### src/rtl/led_matrix_pkg.sv
// Shared types and constants for the 4x4 LED matrix scanner.
package led_matrix_pkg;

    localparam int ROWS = 4;
    localparam int COLS = 4;

    typedef logic [1:0] row_idx_t;
    typedef logic [1:0] col_idx_t;

    typedef enum logic [1:0] {
        IDLE,
        BLANK,
        ON
    } state_t;

    function automatic logic [ROWS-1:0] row_onehot(input row_idx_t r);
        logic [ROWS-1:0] v;
        v    = '0;
        v[r] = 1'b1;
        return v;
    endfunction

endpackage

### src/rtl/led_tick_gen.sv
// PWM tick prescaler: one tick every PRESCALE cycles while run is high, held at 0 otherwise.
module led_tick_gen #(
    parameter int PRESCALE = 2
) (
    input  logic clk,
    input  logic rst,
    input  logic run,
    output logic tick
);

    localparam int CNT_W = (PRESCALE > 1) ? $clog2(PRESCALE) : 1;
    localparam logic [CNT_W-1:0] CNT_LAST = CNT_W'(PRESCALE - 1);

    logic [CNT_W-1:0] cnt_reg;

    always_ff @(posedge clk) begin
        if (rst || !run) begin
            cnt_reg <= '0;
        end else if (cnt_reg == CNT_LAST) begin
            cnt_reg <= '0;
        end else begin
            cnt_reg <= cnt_reg + CNT_W'(1);
        end
    end

    assign tick = run && (cnt_reg == CNT_LAST);

endmodule

### src/rtl/led_matrix_scan.sv
// 4x4 LED matrix row scanner with PWM brightness and inter-row blanking.
// Define LED_MATRIX_DOUBLE_BUF_EN for a front/back framebuffer pair swapped at frame end.
module led_matrix_scan
    import led_matrix_pkg::*;
#(
    parameter int PRESCALE    = 2,
    parameter int BRIGHT_W    = 4,
    parameter int BLANK_TICKS = 2
) (
    input  logic                clk,
    input  logic                rst,
    input  logic                en,
    input  logic                wr_en,
    input  logic [1:0]          wr_row,
    input  logic [1:0]          wr_col,
    input  logic [BRIGHT_W-1:0] wr_data,
    input  logic                swap_req,
    output logic [3:0]          aled,
    output logic [3:0]          kled_oe,
    output logic                frame_tick,
    output logic                swap_pending
);

`ifdef LED_MATRIX_DOUBLE_BUF_EN
    localparam int NBANK = 2;
`else
    localparam int NBANK = 1;
`endif
    localparam int NPIX    = NBANK * ROWS * COLS;
    localparam int ADDR_W  = $clog2(NPIX);
    localparam int BLANK_W = (BLANK_TICKS > 1) ? $clog2(BLANK_TICKS) : 1;
    localparam logic [BLANK_W-1:0]  BLANK_LAST = BLANK_W'((BLANK_TICKS > 0) ? BLANK_TICKS - 1 : 0);
    localparam logic [BRIGHT_W-1:0] PWM_LAST   = BRIGHT_W'((1 << BRIGHT_W) - 2);
    localparam state_t ROW_START = (BLANK_TICKS == 0) ? ON : BLANK;

    state_t             state_reg, state_next;
    row_idx_t           row_reg, row_next;
    logic [BRIGHT_W-1:0] pwm_reg, pwm_next;
    logic [BLANK_W-1:0]  blank_reg, blank_next;
    logic               frame_end;
    logic               tick;

    logic [ROWS-1:0]    aled_reg;
    logic [COLS-1:0]    kled_reg;
    logic [COLS-1:0]    lit;

    logic [ADDR_W-1:0]  wr_idx;
    logic [ADDR_W-1:0]  rd_base;
    logic [NPIX-1:0][BRIGHT_W-1:0] fb_q;

    led_tick_gen #(
        .PRESCALE(PRESCALE)
    ) u_tick (
        .clk (clk),
        .rst (rst),
        .run (state_reg != IDLE),
        .tick(tick)
    );

    always_ff @(posedge clk) begin
        if (rst) begin
            state_reg <= IDLE;
            row_reg   <= '0;
            pwm_reg   <= '0;
            blank_reg <= '0;
        end else begin
            state_reg <= state_next;
            row_reg   <= row_next;
            pwm_reg   <= pwm_next;
            blank_reg <= blank_next;
        end
    end

    always_comb begin
        state_next = state_reg;
        row_next   = row_reg;
        pwm_next   = pwm_reg;
        blank_next = blank_reg;
        frame_end  = 1'b0;
        if (!en) begin
            state_next = IDLE;
            row_next   = '0;
            pwm_next   = '0;
            blank_next = '0;
        end else begin
            case (state_reg)
                IDLE: begin
                    state_next = ROW_START;
                    pwm_next   = '0;
                    blank_next = '0;
                end
                BLANK: begin
                    if (tick) begin
                        if (blank_reg == BLANK_LAST) begin
                            state_next = ON;
                            pwm_next   = '0;
                            blank_next = '0;
                        end else begin
                            blank_next = blank_reg + BLANK_W'(1);
                        end
                    end
                end
                ON: begin
                    if (tick) begin
                        if (pwm_reg == PWM_LAST) begin
                            // Last PWM slot of this row: advance and flag the frame end after row 3
                            row_next   = row_reg + row_idx_t'(1);
                            state_next = ROW_START;
                            pwm_next   = '0;
                            frame_end  = (row_reg == row_idx_t'(ROWS - 1));
                        end else begin
                            pwm_next = pwm_reg + BRIGHT_W'(1);
                        end
                    end
                end
                default: state_next = IDLE;
            endcase
        end
    end

    // Bank select and swap handshake
`ifdef LED_MATRIX_DOUBLE_BUF_EN
    logic bank_sel_reg;
    logic swap_pending_reg;

    always_ff @(posedge clk) begin
        if (rst) begin
            bank_sel_reg     <= 1'b0;
            swap_pending_reg <= 1'b0;
        end else if (frame_end && (swap_pending_reg || swap_req)) begin
            bank_sel_reg     <= ~bank_sel_reg;
            swap_pending_reg <= 1'b0;
        end else if (swap_req) begin
            swap_pending_reg <= 1'b1;
        end
    end

    assign wr_idx       = {~bank_sel_reg, wr_row, wr_col};
    assign rd_base      = {bank_sel_reg, row_reg, 2'b00};
    assign swap_pending = swap_pending_reg;
`else
    logic unused_swap_req;

    assign unused_swap_req = swap_req;
    assign wr_idx          = {wr_row, wr_col};
    assign rd_base         = {row_reg, 2'b00};
    assign swap_pending    = 1'b0;
`endif

    // Framebuffer kept in flops: it must clear on reset and be readable by all columns at once
    for (genvar gi = 0; gi < NPIX; gi++) begin : g_pix
        logic [BRIGHT_W-1:0] pix_reg;

        always_ff @(posedge clk) begin
            if (rst) begin
                pix_reg <= '0;
            end else if (wr_en && (wr_idx == ADDR_W'(gi))) begin
                pix_reg <= wr_data;
            end
        end

        assign fb_q[gi] = pix_reg;
    end

    for (genvar gi = 0; gi < COLS; gi++) begin : g_col
        assign lit[gi] = (pwm_reg < fb_q[rd_base + ADDR_W'(gi)]);
    end

    always_ff @(posedge clk) begin
        if (rst) begin
            aled_reg <= '0;
            kled_reg <= '0;
        end else if (en && (state_reg == ON)) begin
            aled_reg <= row_onehot(row_reg);
            kled_reg <= lit;
        end else begin
            aled_reg <= '0;
            kled_reg <= '0;
        end
    end

    assign aled       = aled_reg;
    assign kled_oe    = kled_reg;
    assign frame_tick = frame_end;

endmodule

### config.mk
export PLATFORM = ihp-sg13g2
export DESIGN_NAME = led_matrix_scan
export DESIGN_NICKNAME = d
export VERILOG_FILES = /design/src/rtl/led_matrix_pkg.sv /design/src/rtl/led_tick_gen.sv /design/src/rtl/led_matrix_scan.sv
export SDC_FILE = /design/constraint.sdc
export NUM_CORES = 1
export LEC_CHECK = 0
export ABC_CLOCK_PERIOD_IN_PS = 2500
export BUFFER_PORTS_ARGS = -buffer_cell sg13g2_buf_4
export CORE_MARGIN = 24
export CORE_UTILIZATION = 60
export DETAILED_ROUTE_END_ITERATION = 10
export PLACE_DENSITY = 0.91
export SLEW_MARGIN = 5
export SYNTH_ARGS = -nofsm -noshare
export SYNTH_HDL_FRONTEND = slang
export SYNTH_SLANG_ARGS = --single-unit
### constraint.sdc
create_clock -name clk -period 2.5 [get_ports clk]
set_input_delay 0.5 -clock clk [delete_from_list [all_inputs] [get_ports clk]]
set_output_delay 0.5 -clock clk [all_outputs]
set_load 0.02 [all_outputs]
### ihp-sg13g2_excerpts/config.mk
# From ihp-sg13g2/config.mk (excerpt)
# A value set with ?= is a default, which the design's own settings replace.
export DONT_USE_CELLS += \
sg13g2_lgcp_1 \
sg13g2_sighold \
sg13g2_slgcp_1 \
sg13g2_dfrbp_2
export MIN_ROUTING_LAYER    ?= Metal2
export MAX_ROUTING_LAYER    ?= Metal5
### ihp-sg13g2_excerpts/tech.lef
# From ihp-sg13g2/lef/sg13g2_tech.lef (excerpt)
LAYER Metal1
  TYPE ROUTING ;
  DIRECTION HORIZONTAL ;
  PITCH 0.42 ;
  WIDTH 0.16 ;
END Metal1
LAYER Metal2
  TYPE ROUTING ;
  DIRECTION VERTICAL ;
  PITCH 0.48 ;
  WIDTH 0.20 ;
END Metal2
LAYER Metal3
  TYPE ROUTING ;
  DIRECTION HORIZONTAL ;
  PITCH 0.42 ;
  WIDTH 0.20 ;
END Metal3
LAYER Metal4
  TYPE ROUTING ;
  DIRECTION VERTICAL ;
  PITCH 0.48 ;
  WIDTH 0.20 ;
END Metal4
LAYER Metal5
  TYPE ROUTING ;
  DIRECTION HORIZONTAL ;
  PITCH 0.42 ;
  WIDTH 0.20 ;
END Metal5
# From ihp-sg13g2/lef/sg13g2_stdcell.lef (excerpt)
SITE CoreSite
  CLASS CORE ;
  SIZE 0.48 BY 3.78 ;
END CoreSite
### ihp-sg13g2_excerpts/setRC.tcl
# From ihp-sg13g2/setRC.tcl (excerpt)
# kohm/um and pF/um, for estimates until the routed wires are extracted.
set_layer_rc -layer Metal2 -resistance 2.53519E-03 -capacitance 1.69121E-04
set_layer_rc -layer Metal3 -resistance 1.54329E-03 -capacitance 1.82832E-04
set_layer_rc -layer Metal4 -resistance 6.31424E-04 -capacitance 1.66454E-04
set_layer_rc -layer Metal5 -resistance 6.84051E-04 -capacitance 8.57431E-05
set_wire_rc -signal -resistance 2.07259E-03 -capacitance 1.73072E-04
set_wire_rc -clock -resistance 2.48603E-03 -capacitance 1.44812E-04
### ihp-sg13g2_excerpts/cells.lib
/* Excerpt of the cell library that the flow read, with its values unchanged. It holds, for a
   selection of cell families, the type with the most instances after synthesis. It also covers part
   of the worst setup path after layout. Delay tables are given for some arcs of that path. Further
   tables are examples, with their first few index points only. Everything else is left out. */
/* ihp-sg13g2/lib/sg13g2_stdcell_typ_1p20V_25C.lib */
library (sg13g2_stdcell_typ_1p20V_25C) {
  delay_model : table_lookup;
  capacitive_load_unit (1,pf);
  leakage_power_unit : "1pW";
  time_unit : "1ns";
  voltage_unit : "1V";
  input_threshold_pct_fall : 50;
  input_threshold_pct_rise : 50;
  nom_temperature : 25;
  nom_voltage : 1.2;
  output_threshold_pct_fall : 50;
  output_threshold_pct_rise : 50;
  slew_lower_threshold_pct_fall : 20;
  slew_lower_threshold_pct_rise : 20;
  slew_upper_threshold_pct_fall : 80;
  slew_upper_threshold_pct_rise : 80;
  operating_conditions (sg13g2_stdcell_typ_1p20V_25C) {
    process : 1;
    temperature : 25;
    voltage : 1.2;
  }
  power_lut_template (POWER_7x7ds1) {
    variable_1 : input_transition_time;
    variable_2 : total_output_net_capacitance;
  }
  lu_table_template (TIMING_DELAY_7x7ds1) {
    variable_1 : input_net_transition;
    variable_2 : total_output_net_capacitance;
  }
  power_lut_template (passive_POWER_7x1ds1) {
    variable_1 : input_transition_time;
  }
  cell (sg13g2_a21oi_1) {
    area : 9.072;
    cell_leakage_power : 114.477;
    pin (Y) {
      direction : "output";
      function : "!((A1*A2)+B1)";
      internal_power () {
        related_pin : "B1";
        rise_power (POWER_7x7ds1) {
          index_1 ("0.0186, 0.0966, 0.174");
          index_2 ("0.001, 0.0234");
          values ( \
            "0.00220478, 0.00264468", \
            "0.00214634, 0.00240001", \
            "0.00229774, 0.00232475" \
          );
        }
      }
    }
    pin (A1) {
      direction : "input";
      capacitance : 0.00301392;
      rise_capacitance : 0.00298592;
      fall_capacitance : 0.00304192;
    }
    pin (A2) {
      direction : "input";
      capacitance : 0.00304949;
      rise_capacitance : 0.00309582;
      fall_capacitance : 0.00300316;
    }
    pin (B1) {
      direction : "input";
      capacitance : 0.00287829;
      rise_capacitance : 0.0029488;
      fall_capacitance : 0.00280779;
    }
  }
  cell (sg13g2_dfrbpq_1) {
    area : 48.9888;
    cell_leakage_power : 510.516;
    pin (Q) {
      direction : "output";
      function : "IQ";
    }
    pin (CLK) {
      direction : "input";
      capacitance : 0.00276968;
      rise_capacitance : 0.00296935;
      fall_capacitance : 0.00253673;
      internal_power () {
        rise_power (passive_POWER_7x1ds1) {
          index_1 ("0.0186, 0.0966");
          values ( \
            "0.0110468, 0.0106605" \
          );
        }
      }
    }
    pin (D) {
      direction : "input";
      capacitance : 0.00141962;
      rise_capacitance : 0.00140953;
      fall_capacitance : 0.00142972;
    }
    pin (RESET_B) {
      direction : "input";
      capacitance : 0.00508666;
      rise_capacitance : 0.00509659;
      fall_capacitance : 0.00507838;
    }
    ff (IQ,IQN) {
      clear : "RESET_B'";
      clocked_on : "CLK";
      next_state : "D";
    }
  }
  cell (sg13g2_nand2_1) {
    area : 7.2576;
    cell_leakage_power : 81.2456;
    pin (Y) {
      direction : "output";
      function : "!(A*B)";
    }
    pin (A) {
      direction : "input";
      capacitance : 0.00288593;
      rise_capacitance : 0.00292764;
      fall_capacitance : 0.00284422;
    }
    pin (B) {
      direction : "input";
      capacitance : 0.00297812;
      rise_capacitance : 0.00309603;
      fall_capacitance : 0.0028602;
    }
  }
  cell (sg13g2_nand2b_1) {
    area : 9.072;
    pin (Y) {
      direction : "output";
      function : "!(!A_N*B)";
      timing () {
        related_pin : "B";
        timing_sense : negative_unate;
        timing_type : combinational;
        cell_fall (TIMING_DELAY_7x7ds1) {
          index_1 ("0.0186, 0.0966, 0.174, 0.3294, 0.6408, 1.263, 2.5074");
          index_2 ("0.001, 0.0234, 0.039, 0.0648, 0.108, 0.18, 0.3");
          values ( \
            "0.0378554, 0.132506, 0.196462, 0.302053, 0.478916, 0.773413, 1.26427", \
            "0.0611691, 0.167966, 0.232847, 0.338875, 0.515902, 0.81089, 1.30158", \
            "0.0754259, 0.198831, 0.266945, 0.37446, 0.551809, 0.846785, 1.33795", \
            "0.0940075, 0.24977, 0.326231, 0.441276, 0.622631, 0.918241, 1.40941", \
            "0.118875, 0.329258, 0.423382, 0.556032, 0.754215, 1.0608, 1.55492", \
            "0.15409, 0.447406, 0.570418, 0.737968, 0.97323, 1.31611, 1.83709", \
            "0.205912, 0.609021, 0.783527, 1.00924, 1.31097, 1.72908, 2.32408" \
          );
        }
      }
    }
    pin (A_N) {
      direction : "input";
      capacitance : 0.00224218;
      rise_capacitance : 0.0022721;
      fall_capacitance : 0.00221226;
    }
    pin (B) {
      direction : "input";
      capacitance : 0.00302537;
      rise_capacitance : 0.00314371;
      fall_capacitance : 0.00290704;
    }
  }
  cell (sg13g2_nor3_1) {
    area : 9.072;
    pin (Y) {
      direction : "output";
      function : "!(A+B+C)";
      timing () {
        related_pin : "B";
        timing_sense : negative_unate;
        timing_type : combinational;
        cell_rise (TIMING_DELAY_7x7ds1) {
          index_1 ("0.0186, 0.0966, 0.174, 0.3294, 0.6408, 1.263, 2.5074");
          index_2 ("0.001, 0.0234, 0.039, 0.0648, 0.108, 0.18, 0.3");
          values ( \
            "0.0713288, 0.270165, 0.406929, 0.632144, 1.00944, 1.63824, 2.68612", \
            "0.0964829, 0.298894, 0.436026, 0.66196, 1.03993, 1.66866, 2.71678", \
            "0.112423, 0.325133, 0.462346, 0.688677, 1.06671, 1.69619, 2.74478", \
            "0.133441, 0.375226, 0.51581, 0.743072, 1.12124, 1.75103, 2.80035", \
            "0.161297, 0.45986, 0.614888, 0.851935, 1.23404, 1.86441, 2.91316", \
            "0.203621, 0.587076, 0.772111, 1.03961, 1.44614, 2.08793, 3.13766", \
            "0.268895, 0.768212, 1.00489, 1.33168, 1.80298, 2.50073, 3.58586" \
          );
        }
      }
    }
    pin (A) {
      direction : "input";
      capacitance : 0.00301098;
      rise_capacitance : 0.00297013;
      fall_capacitance : 0.00305182;
    }
    pin (B) {
      direction : "input";
      capacitance : 0.00302226;
      rise_capacitance : 0.00301265;
      fall_capacitance : 0.00303188;
    }
    pin (C) {
      direction : "input";
      capacitance : 0.00289876;
      rise_capacitance : 0.00297618;
      fall_capacitance : 0.00282134;
    }
  }
  cell (sg13g2_o21ai_1) {
    area : 9.072;
    cell_leakage_power : 126.64;
    pin (Y) {
      direction : "output";
      function : "!((A1+A2)*B1)";
    }
    pin (A1) {
      direction : "input";
      capacitance : 0.00337155;
      rise_capacitance : 0.00346418;
      fall_capacitance : 0.00327892;
    }
    pin (A2) {
      direction : "input";
      capacitance : 0.0033406;
      rise_capacitance : 0.00352754;
      fall_capacitance : 0.00315366;
    }
    pin (B1) {
      direction : "input";
      capacitance : 0.00320963;
      rise_capacitance : 0.00329962;
      fall_capacitance : 0.00311964;
    }
  }
}
# ---- Use of the excerpt's cells after synthesis
# lib_cell count total_area_um2
set synth_cells_by_type {}
lappend synth_cells_by_type {dfrbpq_1 82 4017.1}
lappend synth_cells_by_type {a21oi_1 72 653.2}
lappend synth_cells_by_type {nand2_1 72 522.5}
lappend synth_cells_by_type {o21ai_1 67 607.8}
lappend synth_cells_by_type {nand2b_1 32 290.3}
lappend synth_cells_by_type {nor3_1 5 45.4}
lappend synth_cells_by_type {{types not in the excerpt (27)} 156 1913.9}
lappend synth_cells_by_type {total 486 8050.2}

# ---- Cell delays on the worst setup path of the routed design
# With extracted wires. A load is pins plus wire; the timer also models wire resistance, so a delay can differ from the table's value at that load.
dict set report layout_path_start {
  kind {flip-flop to output port}
  launch_clk_at_ns 0.3414
}
# lib_cell pins edge_in_out input_wire_delay_ns input_slew_ns fanout output_load_pF cell_delay_ns t_out_ns
set layout_path_arcs {}
lappend layout_path_arcs {dfrbpq_1 CLK->Q rise->rise 0.0000 0.0344 7 0.0301 0.2477 0.5891}
lappend layout_path_arcs {nand2b_1 B->Y rise->fall 0.0004 0.1278 7 0.0301 0.2087 0.7982}
lappend layout_path_arcs {nor3_1 B->Y fall->rise 0.0001 0.1854 3 0.0148 0.2466 1.0450}
lappend layout_path_arcs {and4_1 D->X rise->rise 0.0001 0.2254 1 0.0076 0.2236 1.2687}
lappend layout_path_arcs {buf_4 A->X rise->rise 0.0001 0.0563 1 0.0242 0.1098 1.3787}
dict set report layout_capture {
  arrival_ns 1.3793
  required_ns 2.0000
  path_slack_ns 0.6207
}

==> run_results.csv <==
group,metric,value,unit
sta,finalWorstSetupSlack,0.621,ns
worst_setup_path,arrival,1.38,ns
yosys,ys.flop_type,"dfrbpq_1",
sta,finalCritPeriodShare,0.752,
cts,clk_pin_slew_worst_paths,0.03,ns
sta,clock.fmax,532,MHz
floorplanning,rows,29,
worst_setup_path,crit_fanout,7,
sta,post-route-min-period,1.88,ns
routing,wl_metal2,8.02,mm
place,post-place-ws,0.857,ns
worst_setup_path,startpoint_type,"register",
sta,finalSetupViolCount,0,
pwr,power.density,299,nW/µm²
cts,clock_path_buffers,2,
cts,cts_sinks,82,
routing,postRouteAntennaNets,0,
cts,cts_tree,"done",
sta,final_hold_viol_count,0,
worst_setup_path,startpoint,"state_reg[1]$_SDFFE_PP0P_",
global_route,antenna_found_initial,0,
yosys,syn-instance-count,486,
outcome,violations,"fanout limit",
cts,h-tree-depth,4,
worst_setup_path,path_class,"register to primary output",
run,max_cap_viol_count,0,
floorplanning,die-area,26800,µm²
worst_setup_path,cp-end-kind,"primary output",
sta,rsz0062_at_grt,"no",
routing,wl,15.0,mm
global_route,grt_max_degree,17,
cts,cts_hold_buf,0,
routing,drc_errors,0,
floorplanning,well_tap_count,0,
worst_setup_path,reg2reg_from,"row_reg[1]$_SDFFE_PP0P_",
cts,cts_setup_buffers,0,
sta,drv_fanout,1,
sta,worstMarginPinSlew,0.335,ns
pwr,power,2750,µW
yosys,synth_seq_cells,82,
sta,clock_skew,0.00385,ns
cts,clk_latency,0.34,ns
floorplanning,initial_core_util,0.635,
routing,vias,3771,
place,dp_hpwl,11.2,mm
finish,largest_reg_flops,64,
yosys,syn_avg_cell_area,16.6,µm²
floorplanning,die_h,164,µm
place,io_buffer_count,20,
sta,hold_ws,0.308,ns
sta,drv_slew,0,
yosys,ys_seq_area_frac,0.499,
worst_hold_path,hold_class,"register to register",
sta,relSlewSlack,0.867,
floorplanning,die_w,164,µm
routing,routed_via_density,6.13,
routing,metal4_length,875,µm
yosys,yosysUniqueCellTypes,33,
finish,diodes,0,
sta,finalSetupTns,0,ns
global_route,gr-usage-all-layers,0.0796,
routing,drt_pass1_iterations,5,
global_route,grt_pass1_vias,3661,
yosys,syn_area,8050,µm²
pwr,leakage,0.263,µW
worst_setup_path,worst-endpoint-required,2.00,ns
finish,syn_to_final_growth,14.4,%
routing,drtIter0Drc,267,
yosys,yosys_warnings,1,
place,place.gp.congestion,0.486,
cts,ctsResizeCount,0,
floorplanning,fp.coreArea,12700,µm²
worst_hold_path,holdCritStartpoint,"g_pix[11].pix_reg[0]$_SDFFE_PP0P_",
finish,layout-drive-gt1-share,0.0748,
finish,fin_nets,616,
routing,wire_per_inst,24.4,µm
global_route,grt_overflow_total,0,
global_route,grt_pass1_wl,24.1,mm
pwr,ir_worst_vdd,3.44,mV
cts,numCtsBuffers,17,
routing,wl_metal3,6.06,mm
cts,root_buffer,"buf_4",
floorplanning,ios,23,
outcome,outcome,"complete, but fails checks",
-- layout make-up --
class | instances | area [µm²]
Clock buffer | 17 | 392
Clock inverter | 14 | 76.2
Fill cell | 577 | 3470
Inverter | 20 | 111
Multi-Input combinational cell | 336 | 3400
Sequential cell | 82 | 4020
Tie cell | 83 | 602
Timing Repair Buffer | 63 | 604
-- final timing paths --
path,slack [ns],depth (start not counted),endpoint
max,0.62,4,frame_tick
min,0.31,2,g_pix[11].pix_reg[0]$_SDFFE_PP0P_
max reg2reg,0.87,6,kled_oe[2]$_SDFF_PP0_
min reg2reg,0.31,2,g_pix[11].pix_reg[0]$_SDFFE_PP0P_
-- cells by family after synthesis --
group,Yosys count,synth area share
compound gates,146,0.166
xor+xnor,2,0.00361
buf+inv,66,0.0764
flops,82,0.499
mux,20,0.0748
other cells,2,0.00180
simple gates,168,0.178
-- Yosys cell counts (2+ instances only) --
library cell | instances | area [µm²]
dfrbpq_1 | 82 | 4020
a21oi_1 | 72 | 653
nand2_1 | 72 | 523
o21ai_1 | 67 | 608
nand2b_1 | 32 | 290
buf_1 | 27 | 196
nor2_1 | 21 | 152
inv_1 | 19 | 103
buf_2 | 12 | 109
mux4_1 | 12 | 457
mux2_1 | 8 | 145
nand3_1 | 8 | 72.6
a22oi_1 | 7 | 75.9
and3_1 | 6 | 76.2
and2_1 | 5 | 45.4
nor2b_1 | 5 | 45.4
nor3_1 | 5 | 45.4
nor3_2 | 5 | 81.6
buf_8 | 4 | 94.3
buf_16 | 2 | 90.7
nand4_1 | 2 | 21.8
or2_1 | 2 | 18.1
-- critical path: stages, from the launching register on --
cell and delay [ns]:
dfrbpq_1 0.25, nand2b_1 0.21, nor3_1 0.25, and4_1 0.22, buf_4 0.11
-- stage by stage --
step	instances	util	instance area [µm²]
2_1_floorplan	567	-	8640
3_3_place_gp	584	0.689	8740
3_5_place_dp	584	0.689	8740
4_1_cts	615	0.726	9210
5_1_grt	615	0.726	9210
6_report	615	0.726	9210
-- where the power goes --
group	switching, µW	internal [µW]
registers	5.96	1790
clock network	349	500
logic	76.0	30.1
-- layout by cell type, fill, tap and decap left out, drive strengths merged, types with 2 or more instances in the layout --
cell    count
or2         2
dfrbpq     82
nor2       21
mux2        8
nand2      73
a22oi       7
nor3       10
nand2b     32
nand3       8
a21oi      72
buf        80
and2        5
nor2b       6
tiehi      82
mux4       12
inv        34
and3        6
nand4       2
o21ai      67
-- layer usage --
layer / share of wire / GRT usage / vias to the layer above
Metal5: 0.0021 / 0 / -
Metal4: 0.058 / 0.000338 / 2
Metal1: - / - / 1893
Metal2: 0.53 / 0.215 / 1699
Metal3: 0.40 / 0.114 / 177
No activity file was read; power rests on OpenSTA's default activity.
